[src/rtl/crc_stream_rx.sv]
// crc_stream_rx: byte-serial CRC-32 frame checker.
// Holds back a 4-byte trailer, forwards payload while the CRC runs, and strobes a verdict.
//
// Ports:
//   clk, rst_n           clock, asynchronous active-low reset
//   udp_rx[7:0]          input byte from the link
//   udp_rx_valid         udp_rx holds a byte this cycle
//   udp_rx_first/last    frame delimiters, sampled only with valid
//   to_udp[7:0]          forwarded payload byte (zero when not valid)
//   to_udp_valid         to_udp holds a byte
//   to_udp_first/last    first / last payload byte of the frame
//   crc_valid            one-cycle verdict strobe
//   crc_check            1 = CRC matched, qualified by crc_valid
module crc_stream_rx #(
    parameter logic [31:0] POLY      = 32'h973AFB51,
    parameter int          MAX_BYTES = 64
) (
    input  logic       clk,
    input  logic       rst_n,
    input  logic [7:0] udp_rx,
    input  logic       udp_rx_valid,
    input  logic       udp_rx_first,
    input  logic       udp_rx_last,
    output logic [7:0] to_udp,
    output logic       to_udp_valid,
    output logic       to_udp_first,
    output logic       to_udp_last,
    output logic       crc_valid,
    output logic       crc_check
);

    localparam int CW = $clog2(MAX_BYTES + 2);

    localparam logic [1:0] S_IDLE    = 2'd0;
    localparam logic [1:0] S_FILL    = 2'd1;
    localparam logic [1:0] S_STREAM  = 2'd2;
    localparam logic [1:0] S_VERDICT = 2'd3;

    logic [1:0]    state, state_d;
    logic [31:0]   crc, crc_d;
    logic [CW-1:0] cnt, cnt_d;
    logic [31:0]   dl, dl_d;

    logic [7:0] out_d;
    logic       ov_d, of_d, ol_d, cv_d, cc_d;

    logic [31:0] shifted;
    logic [7:0]  oldest;

    // Eight MSB-first bit steps folded into one cycle.
    function automatic logic [31:0] crc_byte(input logic [31:0] c,
                                             input logic [7:0]  b);
        logic [31:0] r;
        logic        fb;
        r = c;
        for (int i = 7; i >= 0; i--) begin
            fb = r[31] ^ b[i];
            r  = {r[30:0], 1'b0} ^ (fb ? POLY : 32'h0);
        end
        return r;
    endfunction

    // dl[31:24] is the oldest byte; after the last byte dl is the trailer.
    assign shifted = {dl[23:0], udp_rx};
    assign oldest  = dl[31:24];

    always_comb begin
        state_d = state;
        crc_d   = crc;
        cnt_d   = cnt;
        dl_d    = dl;
        out_d   = 8'h00;
        ov_d    = 1'b0;
        of_d    = 1'b0;
        ol_d    = 1'b0;
        cv_d    = 1'b0;
        cc_d    = 1'b0;
        unique case (state)
            S_IDLE: begin
                if (udp_rx_valid && udp_rx_first) begin
                    dl_d  = shifted;
                    crc_d = 32'h0;
                    cnt_d = CW'(1);
                    if (udp_rx_last) begin
                        cv_d    = 1'b1;
                        state_d = S_IDLE;
                    end else begin
                        state_d = S_FILL;
                    end
                end
            end
            S_FILL, S_STREAM: begin
                if (udp_rx_valid) begin
                    if (udp_rx_first) begin
                        // Abort the running frame, restart on this byte.
                        cv_d    = 1'b1;
                        dl_d    = shifted;
                        crc_d   = 32'h0;
                        cnt_d   = CW'(1);
                        state_d = udp_rx_last ? S_IDLE : S_FILL;
                    end else if (cnt == CW'(MAX_BYTES)) begin
                        // Over-length: abort, drop the rest until next first.
                        cv_d    = 1'b1;
                        state_d = S_IDLE;
                    end else if (cnt < CW'(4)) begin
                        dl_d  = shifted;
                        cnt_d = cnt + CW'(1);
                        if (udp_rx_last) begin
                            cv_d    = 1'b1;
                            state_d = S_IDLE;
                        end
                    end else begin
                        // Byte 5 onward pushes the oldest byte out as payload.
                        dl_d    = shifted;
                        cnt_d   = cnt + CW'(1);
                        crc_d   = crc_byte(crc, oldest);
                        out_d   = oldest;
                        ov_d    = 1'b1;
                        of_d    = (cnt == CW'(4));
                        ol_d    = udp_rx_last;
                        state_d = udp_rx_last ? S_VERDICT : S_STREAM;
                    end
                end
            end
            S_VERDICT: begin
                cv_d    = 1'b1;
                cc_d    = (~crc == dl);
                state_d = S_IDLE;
            end
            default: state_d = S_IDLE;
        endcase
    end

    always_ff @(posedge clk or negedge rst_n) begin
        if (!rst_n) begin
            state        <= S_IDLE;
            crc          <= 32'h0;
            cnt          <= '0;
            dl           <= 32'h0;
            to_udp       <= 8'h00;
            to_udp_valid <= 1'b0;
            to_udp_first <= 1'b0;
            to_udp_last  <= 1'b0;
            crc_valid    <= 1'b0;
            crc_check    <= 1'b0;
        end else begin
            state        <= state_d;
            crc          <= crc_d;
            cnt          <= cnt_d;
            dl           <= dl_d;
            to_udp       <= out_d;
            to_udp_valid <= ov_d;
            to_udp_first <= of_d;
            to_udp_last  <= ol_d;
            crc_valid    <= cv_d;
            crc_check    <= cc_d;
        end
    end

endmodule

[config.mk]
export PLATFORM = asap7
export DESIGN_NAME = crc_stream_rx
export DESIGN_NICKNAME = d
export VERILOG_FILES = /design/src/rtl/crc_stream_rx.sv
export SDC_FILE = /design/constraint.sdc
export NUM_CORES = 1
export LEC_CHECK = 0
export ABC_AREA = 0
export BUFFER_PORTS_ARGS = -buffer_cell BUFx2_ASAP7_75t_R
export CORE_UTILIZATION = 51
export CORNER = TC
export DETAILED_ROUTE_END_ITERATION = 16
export PLACE_DENSITY_LB_ADDON = 0.25
export RECOVER_POWER = 25
export SLEW_MARGIN = 25
export SYNTH_ARGS = -nofsm -noshare
export SYNTH_HDL_FRONTEND = slang
export SYNTH_SLANG_ARGS = --single-unit
export TNS_END_PERCENT = 5
[constraint.sdc]
# times in ps, capacitances in fF
create_clock -name clk -period 480 [get_ports clk]
set_input_delay 24 -clock clk [delete_from_list [all_inputs] [get_ports clk]]
set_output_delay 24 -clock clk [all_outputs]
set_load 5 [all_outputs]
==> results.yml, run 1 <==
detailed_routing:
  drc_errors: 0
  avgRoutedWirePerCell_um: 2.036
  first_pass_iters: 4
  drtAntennaViolNets: 0
  vias_per_cell: 6.753
  drtIter0Drc: 131
  dr_wl_m4_um: 101
  m2_length_um: 522
  wl_mm: 1.295
  m3_length_um: 646
  vias: 4295
die:
  dieWidth_um: 13.79
  dieArea_sq_um: 190.2
  coreArea_sq_um: 136.0
  io_pins: 26
  fp-row-count: 43
  fp.dieH_um: 13.79
  floorplan.initialDensity_pct: 52.12
critical_path:
  critical_path_class: "flip-flop to flip-flop"
  slowest_delay_ps: 79
  crit_chain: "XNOR2x1, XNOR2x2, XNOR2x1, XNOR2x2, XNOR2x1, XNOR2x1, OAI22x1"
  cp.arrival_ps: 443
  start_kind: "flip-flop"
  path_common_cell: "XNOR2x1"
  worst-path-max-fanout: 6
  slowest_stage: "DFFASRHQNx1"
  crit_required_ps: 523
  r2r-start: "dl[30]$_DFFE_PN0P_"
  reg2reg_depth: 7
  crit_path_end_kind: "flip-flop"
  r2r-end: "crc[5]$_DFFE_PN0P_"
  r2r_slack_ps: 80
placement:
  dpl.hpwl_um: 926.2
  finalWeightedCongestion: 0.6182
  port_buffers: 25
global_route:
  first_global_vias: 3789
  grt_max_degree: 87
  top_usage_layer: "M2"
  grtUsagem3_pct: 16.56
  grt_use_m4_pct: 1.823
  grt.overflow.total: 0
  grtUsagem2_pct: 21.40
  grt_pass1_wl_mm: 2.062
  grtUsageTotal_pct: 8.599
finish:
  fin_nets: 558
  multi_input_area_sq_um: 35.91
  seq_area_sq_um: 32.60
  drive_above_1_share_pct: 33.64
  areaGrowthSynthToFinish_pct: 15.15
  layout_common_cells: "DFFASRHQNx1, TIEHIx1, XNOR2x2"
  fillCellCount: 705
  n_antenna_cell: 0
run:
  drv_cap: 0
timing:
  fin_setup_tns_ps: 0
  finalHoldViolCount: 0
  fin_crit_ps: 400.4
  tightestPinTransition_ps: 392.8
  setup_viol: 0
  fin_worst_skew_ps: 5.296
  fmax_ghz: 2.498
  grt_setup_unrepaired: "false"
  drv_slew: 87
  relSlewSlack_pct: -22.75
  period_share_pct: 83.41
synthesis:
  yosys_register_bits: 86
  syn_inst: 412
  ys_seq_area_share_pct: 45.98
  synth_cell_type_count: 25
  yosys_warnings: 1
  syn_area_sq_um: 70.90
  syn_avg_cell_area_sq_um: 0.1721
worst_hold_path:
  min_to: "to_udp_first$_DFF_PN0_"
  min_path_cells: 3
  hold_start: "udp_rx_first"
  hold_path_class: "input port to flip-flop"
clocking:
  postCtsSetupRepairBufs: 0
  cts_inserted_buffers: 9
  cts_sinks: 86
  post_cts_resized: 0
  clk_latency_ps: 66
  htreeDepth: 3
  cts_tree: "done"
  clkTransAtPathRegs_ps: 26
  cts-root-buf: "BUFx4"
  clk_path_buf_depth: 2
outcome:
  outcome: "finished, violations left"
  failed_checks: "max-slew violations"
[routing by layer]
layer | up-vias | share of wire, %
M6 | 0 | 0
M3 | 241 | 50
M7 | - | 0
M5 | 0 | 1.9
M1 | 1535 | -
M2 | 2499 | 40
M4 | 20 | 7.8
[critical path, delay by kind of cell, from the launching register on]
family	cells	cell delay, ps
compound gates	1	17
flops	1	79
xor+xnor	6	277
[registers in the layout, summed over array words and instances, names as in the netlist, 2 cells and up]
signal and count:
cnt 7, to_udp 8, crc 32, dl 32, state 2
[Yosys cell counts (all sizes together)]
cell type / number / area share [%]
AO221: 6 / 1.3
INV: 27 / 1.7
NOR2: 27 / 3.3
AOI21: 24 / 3.9
OR3: 5 / 0.62
XNOR2: 93 / 21
DFFASRHQN: 86 / 46
AND4: 4 / 0.58
OR4: 7 / 1.0
OA21: 4 / 0.58
TIEHI: 1 / 0.062
AND2: 24 / 3.0
OR5: 3 / 0.49
NAND2: 5 / 0.62
OA222: 1 / 0.25
AO21: 19 / 2.3
OAI21: 3 / 0.49
BUF: 16 / 1.6
AND3: 8 / 0.99
AND5: 1 / 0.16
XOR2: 7 / 1.6
OAI22: 36 / 7.4
OR2: 5 / 0.62
[worst max-delay path by stage]
stage                  startpoint                  to
3_5_place_dp   dl[30]$_DFFE_PN0P_  crc[5]$_DFFE_PN0P_
3_3_place_gp   dl[30]$_DFFE_PN0P_  crc[5]$_DFFE_PN0P_
4_1_cts        dl[30]$_DFFE_PN0P_  crc[5]$_DFFE_PN0P_
6_report       dl[30]$_DFFE_PN0P_  crc[5]$_DFFE_PN0P_
2_1_floorplan  dl[31]$_DFFE_PN0P_  crc[4]$_DFFE_PN0P_
5_1_grt        dl[30]$_DFFE_PN0P_  crc[5]$_DFFE_PN0P_
[metrics by stage]
stage,worst slack [ps],instances,util [%],hold WS (ps),instance area (sq um)
finish,79.62,636,60.01,4.155,81.65
global route,70.27,636,60.01,1.413,81.65
CTS,84.44,635,60.01,0.8594,81.65
detailed placement,92.72,597,57.58,47.61,78.34
global placement,100.1,597,57.58,47.24,78.34
floorplan,107.9,497,-,2.837,74.62
[cell families (layout without fill, tap and decap cells)]
kind of cell	after synthesis	in the layout	share of synthesized area, %
other	1	86	0.06169
buffers and inverters	43	96	3.311
and+or+nand+nor	89	89	11.37
AOI/OAI and AO/OA	93	93	16.27
DFF	86	86	45.98
xor gates and xnor gates	100	100	23.01
[area by class of cell]
class	instances	area share, %
clock inverter	4	0.4464
sequential	86	39.93
timing repair buffer	53	4.875
tie	86	4.607
inverter	27	1.446
tap	86	3.071
clock buffer	12	1.643
multi-input combinational	282	43.98
[what timing repair did]
action                                 4_1_cts  5_1_grt
endpoints found under the hold margin       97        5
setup endpoints to repair                    0        0
hold buffers                                22        1
Power of run 1 is left out: the tool's default activity adds up to more than one toggle a clock period on the data nets, which glitch-free logic cannot reach.
==> run 2: changes to the inputs <==
--- a/config.mk
+++ b/config.mk
@@ -5,7 +5,7 @@
 export SDC_FILE = /design/constraint.sdc
 export NUM_CORES = 1
 export LEC_CHECK = 0
-export ABC_AREA = 0
+export ABC_AREA = 1
 export BUFFER_PORTS_ARGS = -buffer_cell BUFx2_ASAP7_75t_R
 export CORE_UTILIZATION = 51
 export CORNER = TC
==> constraint.sdc (replaced) <==
# times in ps, capacitances in fF
create_clock -name clk -period 330 [get_ports clk]
set_input_delay 16.5 -clock clk [delete_from_list [all_inputs] [get_ports clk]]
set_output_delay 16.5 -clock clk [all_outputs]
set_load 5 [all_outputs]
==> run 2 against run 1 <==
  * The flow finishes with violations (negative setup slack)
  * Register-to-register slack got worse by 140 ps
  * Sequential cell count did not move
  * Synthesized cell count rose by 27%
  * Synthesized area rose by 10%
  * Critical endpoint is now crc[24]$_DFFE_PN0P_
==> results.yml, run 2 <==
outcome:
  outcome: "finished, violations left"
  failed_checks: "negative setup slack"
synthesis:
  syn_area_sq_um: 78.00
  synth_compound_area_share_pct: 18.80
  yosys_warnings: 1
  synth_common_cells: "DFFASRHQNx1, INVx1, XOR2x2, NOR2x1, AO21x1"
  yosys.area_share.simple_pct: 15.16
  synth-main-ff-cell: "DFFASRHQNx1"
  yosys_register_bits: 86
  ys_seq_area_share_pct: 41.79
  async_reset_ff_share_pct: 100.0
  syn_avg_cell_area_sq_um: 0.1489
  yosys-top-cells-area: "DFFASRHQNx1, XOR2x2, NOR2x1"
  synth_area_leader_cell: "DFFASRHQNx1"
  synth_fa_ha_area_share_pct: 0
  synth_top_area_share_pct: 41.79
  synth-xor-area-share_pct: 18.30
  syn_inst: 524
  synth_cell_type_count: 31
  yosysMostFrequentCell: "DFFASRHQNx1"
  synth_comb_area_leader: "compound AO/OA/AOI/OAI gates"
detailed_routing:
  wl_mm: 1.629
  vias_per_cell: 6.542
  drc_errors: 0
  first_pass_iters: 4
  vias: 5495
  drtIter0Drc: 104
  avgRoutedWirePerCell_um: 1.939
  drtAntennaViolNets: 0
worst_hold_path:
  hold_path_class: "input port to flip-flop"
global_route:
  grt_max_degree: 63
  first_global_vias: 5045
  grt.overflow.total: 0
  grtUsageTotal_pct: 9.946
  grt_pass1_wl_mm: 2.580
placement:
  detailedPlace.worstSlack_ps: -60.33
  dpl.cell_count: 785
  placed_area_sq_um: 91.96
  port_buffers: 25
  dpl.hpwl_mm: 1.218
  finalWeightedCongestion: 0.5806
timing:
  period_share_pct: 117.1
  fin_crit_ps: 386.4
  fmax_ghz: 2.588
  finalHoldViolCount: 0
  grt_setup_unrepaired: "true"
  setup_viol: 27
  setup_ws_ps: -56.38
  whs_ps: 6.951
  relSlewSlack_pct: 12.99
  tightestPinTransition_ps: 278.4
  drv_slew: 0
  fin_worst_skew_ps: 4.834
die:
  dieArea_sq_um: 206.4
  io_pins: 26
  fp-row-count: 45
  dieWidth_um: 14.37
  fp.dieH_um: 14.37
  floorplan.initialDensity_pct: 52.14
  coreArea_sq_um: 149.6
critical_path:
  start_kind: "flip-flop"
  crit_chain: "XOR2x2, INVx2, NAND2x2, AOI21x1, BUFx3, OAI21x1, NAND3x1, AOI21x1, OAI21x1, AOI21x1, NOR2x2, AND2x2, OAI21x1"
  slowest_delay_ps: 66
  worst-path-max-fanout: 8
  crit_path_end_kind: "flip-flop"
  critical_path_class: "flip-flop to flip-flop"
  crit_required_ps: 376
  slowest_stage: "DFFASRHQNx1"
  cp.arrival_ps: 433
clocking:
  htreeDepth: 3
  clkTransAtPathRegs_ps: 25
  clk_latency_ps: 66
  cts-root-buf: "BUFx4"
  cts_tree: "done"
  cts_inserted_buffers: 9
  cts_sinks: 86
  clk_path_buf_depth: 2
finish:
  fillCellCount: 735
  n_antenna_cell: 0
  instances_no_fill: 840
  areaGrowthSynthToFinish_pct: 24.30
  stdcell_area_sq_um: 96.96
  fin_nets: 761
  top_regs: "crc: 32 flops, dl: 32 flops, to_udp: 8 flops"
  layout_common_cells: "DFFASRHQNx1, TIEHIx1, BUFx3"
  drive_above_1_share_pct: 37.47
run:
  drv_cap: 0
## run 2: cell count changes in the layout (fill, tap and decap cells not counted), moves of 12 or more
cell | before | now
XNOR2x1 | 19 | 0
INVx1 | 27 | 76
AOI21x1 | 24 | 12
NOR2x1 | 27 | 56
AND2x2 | 24 | 11
XOR2x2 | 7 | 76
AO22x1 | 0 | 24
OAI21x1 | 3 | 31
XNOR2x2 | 74 | 13
BUFx3 | 3 | 77
AO21x1 | 19 | 37
OAI22x1 | 36 | 14
## run 2: worst paths after layout
kind / startpoint / cells past startpoint / endpoint / slack, ps
min in group asynchronous: rst_n / 5 / crc[4]$_DFFE_PN0P_ / 26
hold / removal: udp_rx_last / 4 / to_udp_last$_DFF_PN0_ / 7
setup / recovery: crc[31]$_DFFE_PN0P_ / 13 / crc[24]$_DFFE_PN0P_ / -56
hold reg to reg: crc[25]$_DFFE_PN0P_ / 1 / crc[25]$_DFFE_PN0P_ / 61
setup reg to reg: crc[31]$_DFFE_PN0P_ / 13 / crc[24]$_DFFE_PN0P_ / -56
max in group asynchronous: rst_n / 5 / to_udp[1]$_DFF_PN0_ / 205
## run 2: cell families (layout without fill, tap and decap cells)
| logic type | Yosys count | count (layout) |
|---|---|---|
| compound gates | 128 | 128 |
| simple gates | 125 | 126 |
| buf+inv | 95 | 235 |
| xor+xnor | 89 | 89 |
| flops | 86 | 86 |
| other cells | 1 | 86 |
## run 2: metal layers
metal | share of wire (%) | GRT usage, % | vias to the layer above | wire length (um)
M7 | 0 | 0 | - | 0
M6 | 0 | 0 | 0 | 0
M5 | 2.2 | 2.678 | 0 | 36
M4 | 9.0 | 2.056 | 39 | 146
M3 | 51 | 20.16 | 341 | 824
M2 | 38 | 23.53 | 3054 | 622
M1 | - | - | 2061 | -
## run 2: critical path: cells and delay by family (launching register included)
kind	cells	cell delay [ps]
AO/OA/AOI/OAI	6	116
AND/OR/NAND/NOR	4	90
flip-flops	1	66
XOR/XNOR	1	52
buffers and inverters	2	38
## run 2: layout make-up
| cell class | count | area (sq um) | area share [%] |
|---|---|---|---|
| clock buffers | 11 | 1.064 | 1.098 |
| clock inverters | 2 | 0.1458 | 0.1504 |
| inverters | 81 | 3.630 | 3.744 |
| multi-input cells | 343 | 41.32 | 42.62 |
| flip-flops and latches | 86 | 32.60 | 33.62 |
| well taps | 90 | 2.624 | 2.707 |
| tie cells | 86 | 3.762 | 3.880 |
| repair buffers | 141 | 11.81 | 12.18 |
## run 2: timing repair
item | CTS | global route
hold endpoints to repair | 36 | 14
gates cloned | 1 | 0
setup buffers | 8 | 1
hold buffers | 23 | 9
pin swaps | 18 | 17
resized for setup | 9 | 3
endpoints found under the setup margin | 31 | 41
## run 2: through the flow
stage / TNS [ps] / util, %
after global routing: -1318 / 64.81
after floorplan: -1137 / -
after detailed placement: -1073 / 61.47
after CTS: -982.6 / 64.26
after global placement: -841.6 / 61.47
final: -1073 / 64.81
Power of run 2 is left out for the same reason.
==> run 3: changes to the inputs <==
--- a/config.mk
+++ b/config.mk
@@ -7,7 +7,7 @@
 export LEC_CHECK = 0
 export ABC_AREA = 1
 export BUFFER_PORTS_ARGS = -buffer_cell BUFx2_ASAP7_75t_R
-export CORE_UTILIZATION = 51
+export CORE_UTILIZATION = 45
 export CORNER = TC
 export DETAILED_ROUTE_END_ITERATION = 16
 export PLACE_DENSITY_LB_ADDON = 0.25
==> run 3 against run 2 <==
  * The run still ends with negative setup slack unresolved
  * Die area rose by 11%
  * Critical path depth fell by 3
  * Via count fell by 3.2%
  * Clock-buffer cell count rose by 3
  * Setup slack got worse by 2.3 ps
  * Sequential share of layout area barely moved
  * Global-route usage fell by 1.1 points
  * Worst hold slack got worse by 3.3 ps
  * Critical endpoint is now crc[7]$_DFFE_PN0P_
==> results.yml, run 3 (synthesized netlist as in run 2, its figures left out) <==
detailed_routing:
  drc_errors: 0
  drtAntennaViolNets: 0
  vias_per_cell: 6.347
  m3_length_um: 823
  m2_length_um: 636
  vias: 5319
  dr_wl_m4_um: 123
  wl_mm: 1.607
  avgRoutedWirePerCell_um: 1.918
  first_pass_iters: 4
  drtIter0Drc: 120
timing:
  tightestPinTransition_ps: 214.9
  finalHoldViolCount: 0
  whs_ps: 3.646
  setup_viol: 28
  grt_setup_unrepaired: "true"
  setup_ws_ps: -58.72
  fmax_ghz: 2.573
  relSlewSlack_pct: 32.85
  period_share_pct: 117.8
  fin_crit_ps: 388.7
  fin_worst_skew_ps: 4.964
  drv_slew: 0
worst_hold_path:
  min_path_cells: 4
  min_to: "dl[7]$_DFFE_PN0P_"
  hold_path_class: "input port to flip-flop"
  hold_start: "udp_rx[7]"
critical_path:
  crit_required_ps: 374
  reg2reg_depth: 10
  start_kind: "flip-flop"
  cp.arrival_ps: 433
  critical_path_class: "flip-flop to flip-flop"
  r2r-end: "crc[7]$_DFFE_PN0P_"
  crit_path_end_kind: "flip-flop"
  worst-path-max-fanout: 7
  r2r_slack_ps: -59
  r2r-start: "dl[31]$_DFFE_PN0P_"
die:
  coreArea_sq_um: 170.1
  fp.dieH_um: 15.17
  dieWidth_um: 15.17
  fp-row-count: 48
  floorplan.initialDensity_pct: 45.87
  dieArea_sq_um: 230.0
  io_pins: 26
finish:
  fin_nets: 750
  drive_above_1_share_pct: 36.25
  final_core_util_pct: 56.96
  areaGrowthSynthToFinish_pct: 24.19
  fillCellCount: 874
  n_antenna_cell: 0
  top_regs: "crc: 32 flops, dl: 32 flops, to_udp: 8 flops"
  layout_common_cells: "DFFASRHQNx1, TIEHIx1, INVx1"
  multi_input_area_sq_um: 41.03
  seq_area_sq_um: 32.60
clocking:
  cts_inserted_buffers: 9
  cts_sinks: 86
  clkTransAtPathRegs_ps: 27
  cts-root-buf: "BUFx4"
  clk_path_buf_depth: 2
  cts_tree: "done"
  clk_latency_ps: 66
  htreeDepth: 3
outcome:
  failed_checks: "negative setup slack"
  outcome: "finished, violations left"
global_route:
  grtUsageTotal_pct: 8.868
  first_global_vias: 4977
  grt_max_degree: 55
  grt.overflow.total: 0
  grt_pass1_wl_mm: 2.523
run:
  drv_cap: 0
placement:
  dpl.hpwl_mm: 1.221
  port_buffers: 25
  finalWeightedCongestion: 0.5668
## run 3: stage by stage
stage	cells	area, sq um	setup slack (ps)	TNS (ps)
6_report	838	96.87	-58.72	-1083
5_1_grt	838	96.87	-70.11	-1359
4_1_cts	833	96.43	-56.44	-1053
3_5_place_dp	789	92.20	-60.33	-1050
3_3_place_gp	789	92.20	-48.19	-873.3
2_1_floorplan	609	81.75	-55.66	-1137
## run 3: layout make-up
class                           instances  share of cell area (%)
Multi-Input combinational cell        343                   42.35
Sequential cell                        86                   33.65
Timing Repair Buffer                  130                   11.63
Tie cell                               86                   3.883
Inverter                               81                   3.748
Tap cell                               96                   2.890
Clock buffer                           14                   1.671
Clock inverter                          2                  0.1656
## run 3: worst max-delay path, stage by stage (launching register included)
cell,delay (ps)
DFFASRHQNx1,67
XOR2x2,53
XOR2x2,41
NOR2x1,15
OAI21x1,17
NAND3x1,30
AOI21x1,28
OAI21x1,31
NAND2x1,32
XOR2x2,38
OAI22x1,12
## run 3: worst max-delay path by stage
| stage | slack [ps] | cells past startpoint | start | end |
|---|---|---|---|---|
| 2_1_floorplan | -56 | 11 | dl[31]$_DFFE_PN0P_ | crc[6]$_DFFE_PN0P_ |
| 3_3_place_gp | -48 | 11 | dl[31]$_DFFE_PN0P_ | crc[6]$_DFFE_PN0P_ |
| 3_5_place_dp | -60 | 11 | dl[31]$_DFFE_PN0P_ | crc[6]$_DFFE_PN0P_ |
| 4_1_cts | -56 | 10 | crc[31]$_DFFE_PN0P_ | crc[7]$_DFFE_PN0P_ |
| 5_1_grt | -70 | 11 | crc[31]$_DFFE_PN0P_ | crc[17]$_DFFE_PN0P_ |
| 6_report | -59 | 10 | dl[31]$_DFFE_PN0P_ | crc[7]$_DFFE_PN0P_ |
## run 3: timing repair
item,CTS,global route
pin swaps,10,10
endpoints found under the hold margin,57,4
resized for setup,4,5
setup buffers,3,1
setup endpoints to repair,29,41
hold buffers,24,4
gates cloned,1,0
## run 3: per-layer routing
layer	part of all wire, %	up-vias	track usage [%]
M1	-	2042	-
M2	40	2999	21.05
M3	51	251	18.33
M4	7.7	27	1.984
M5	1.5	0	1.795
M6	0	0	0
M7	0	-	0
Power of run 3 is left out for the same reason.
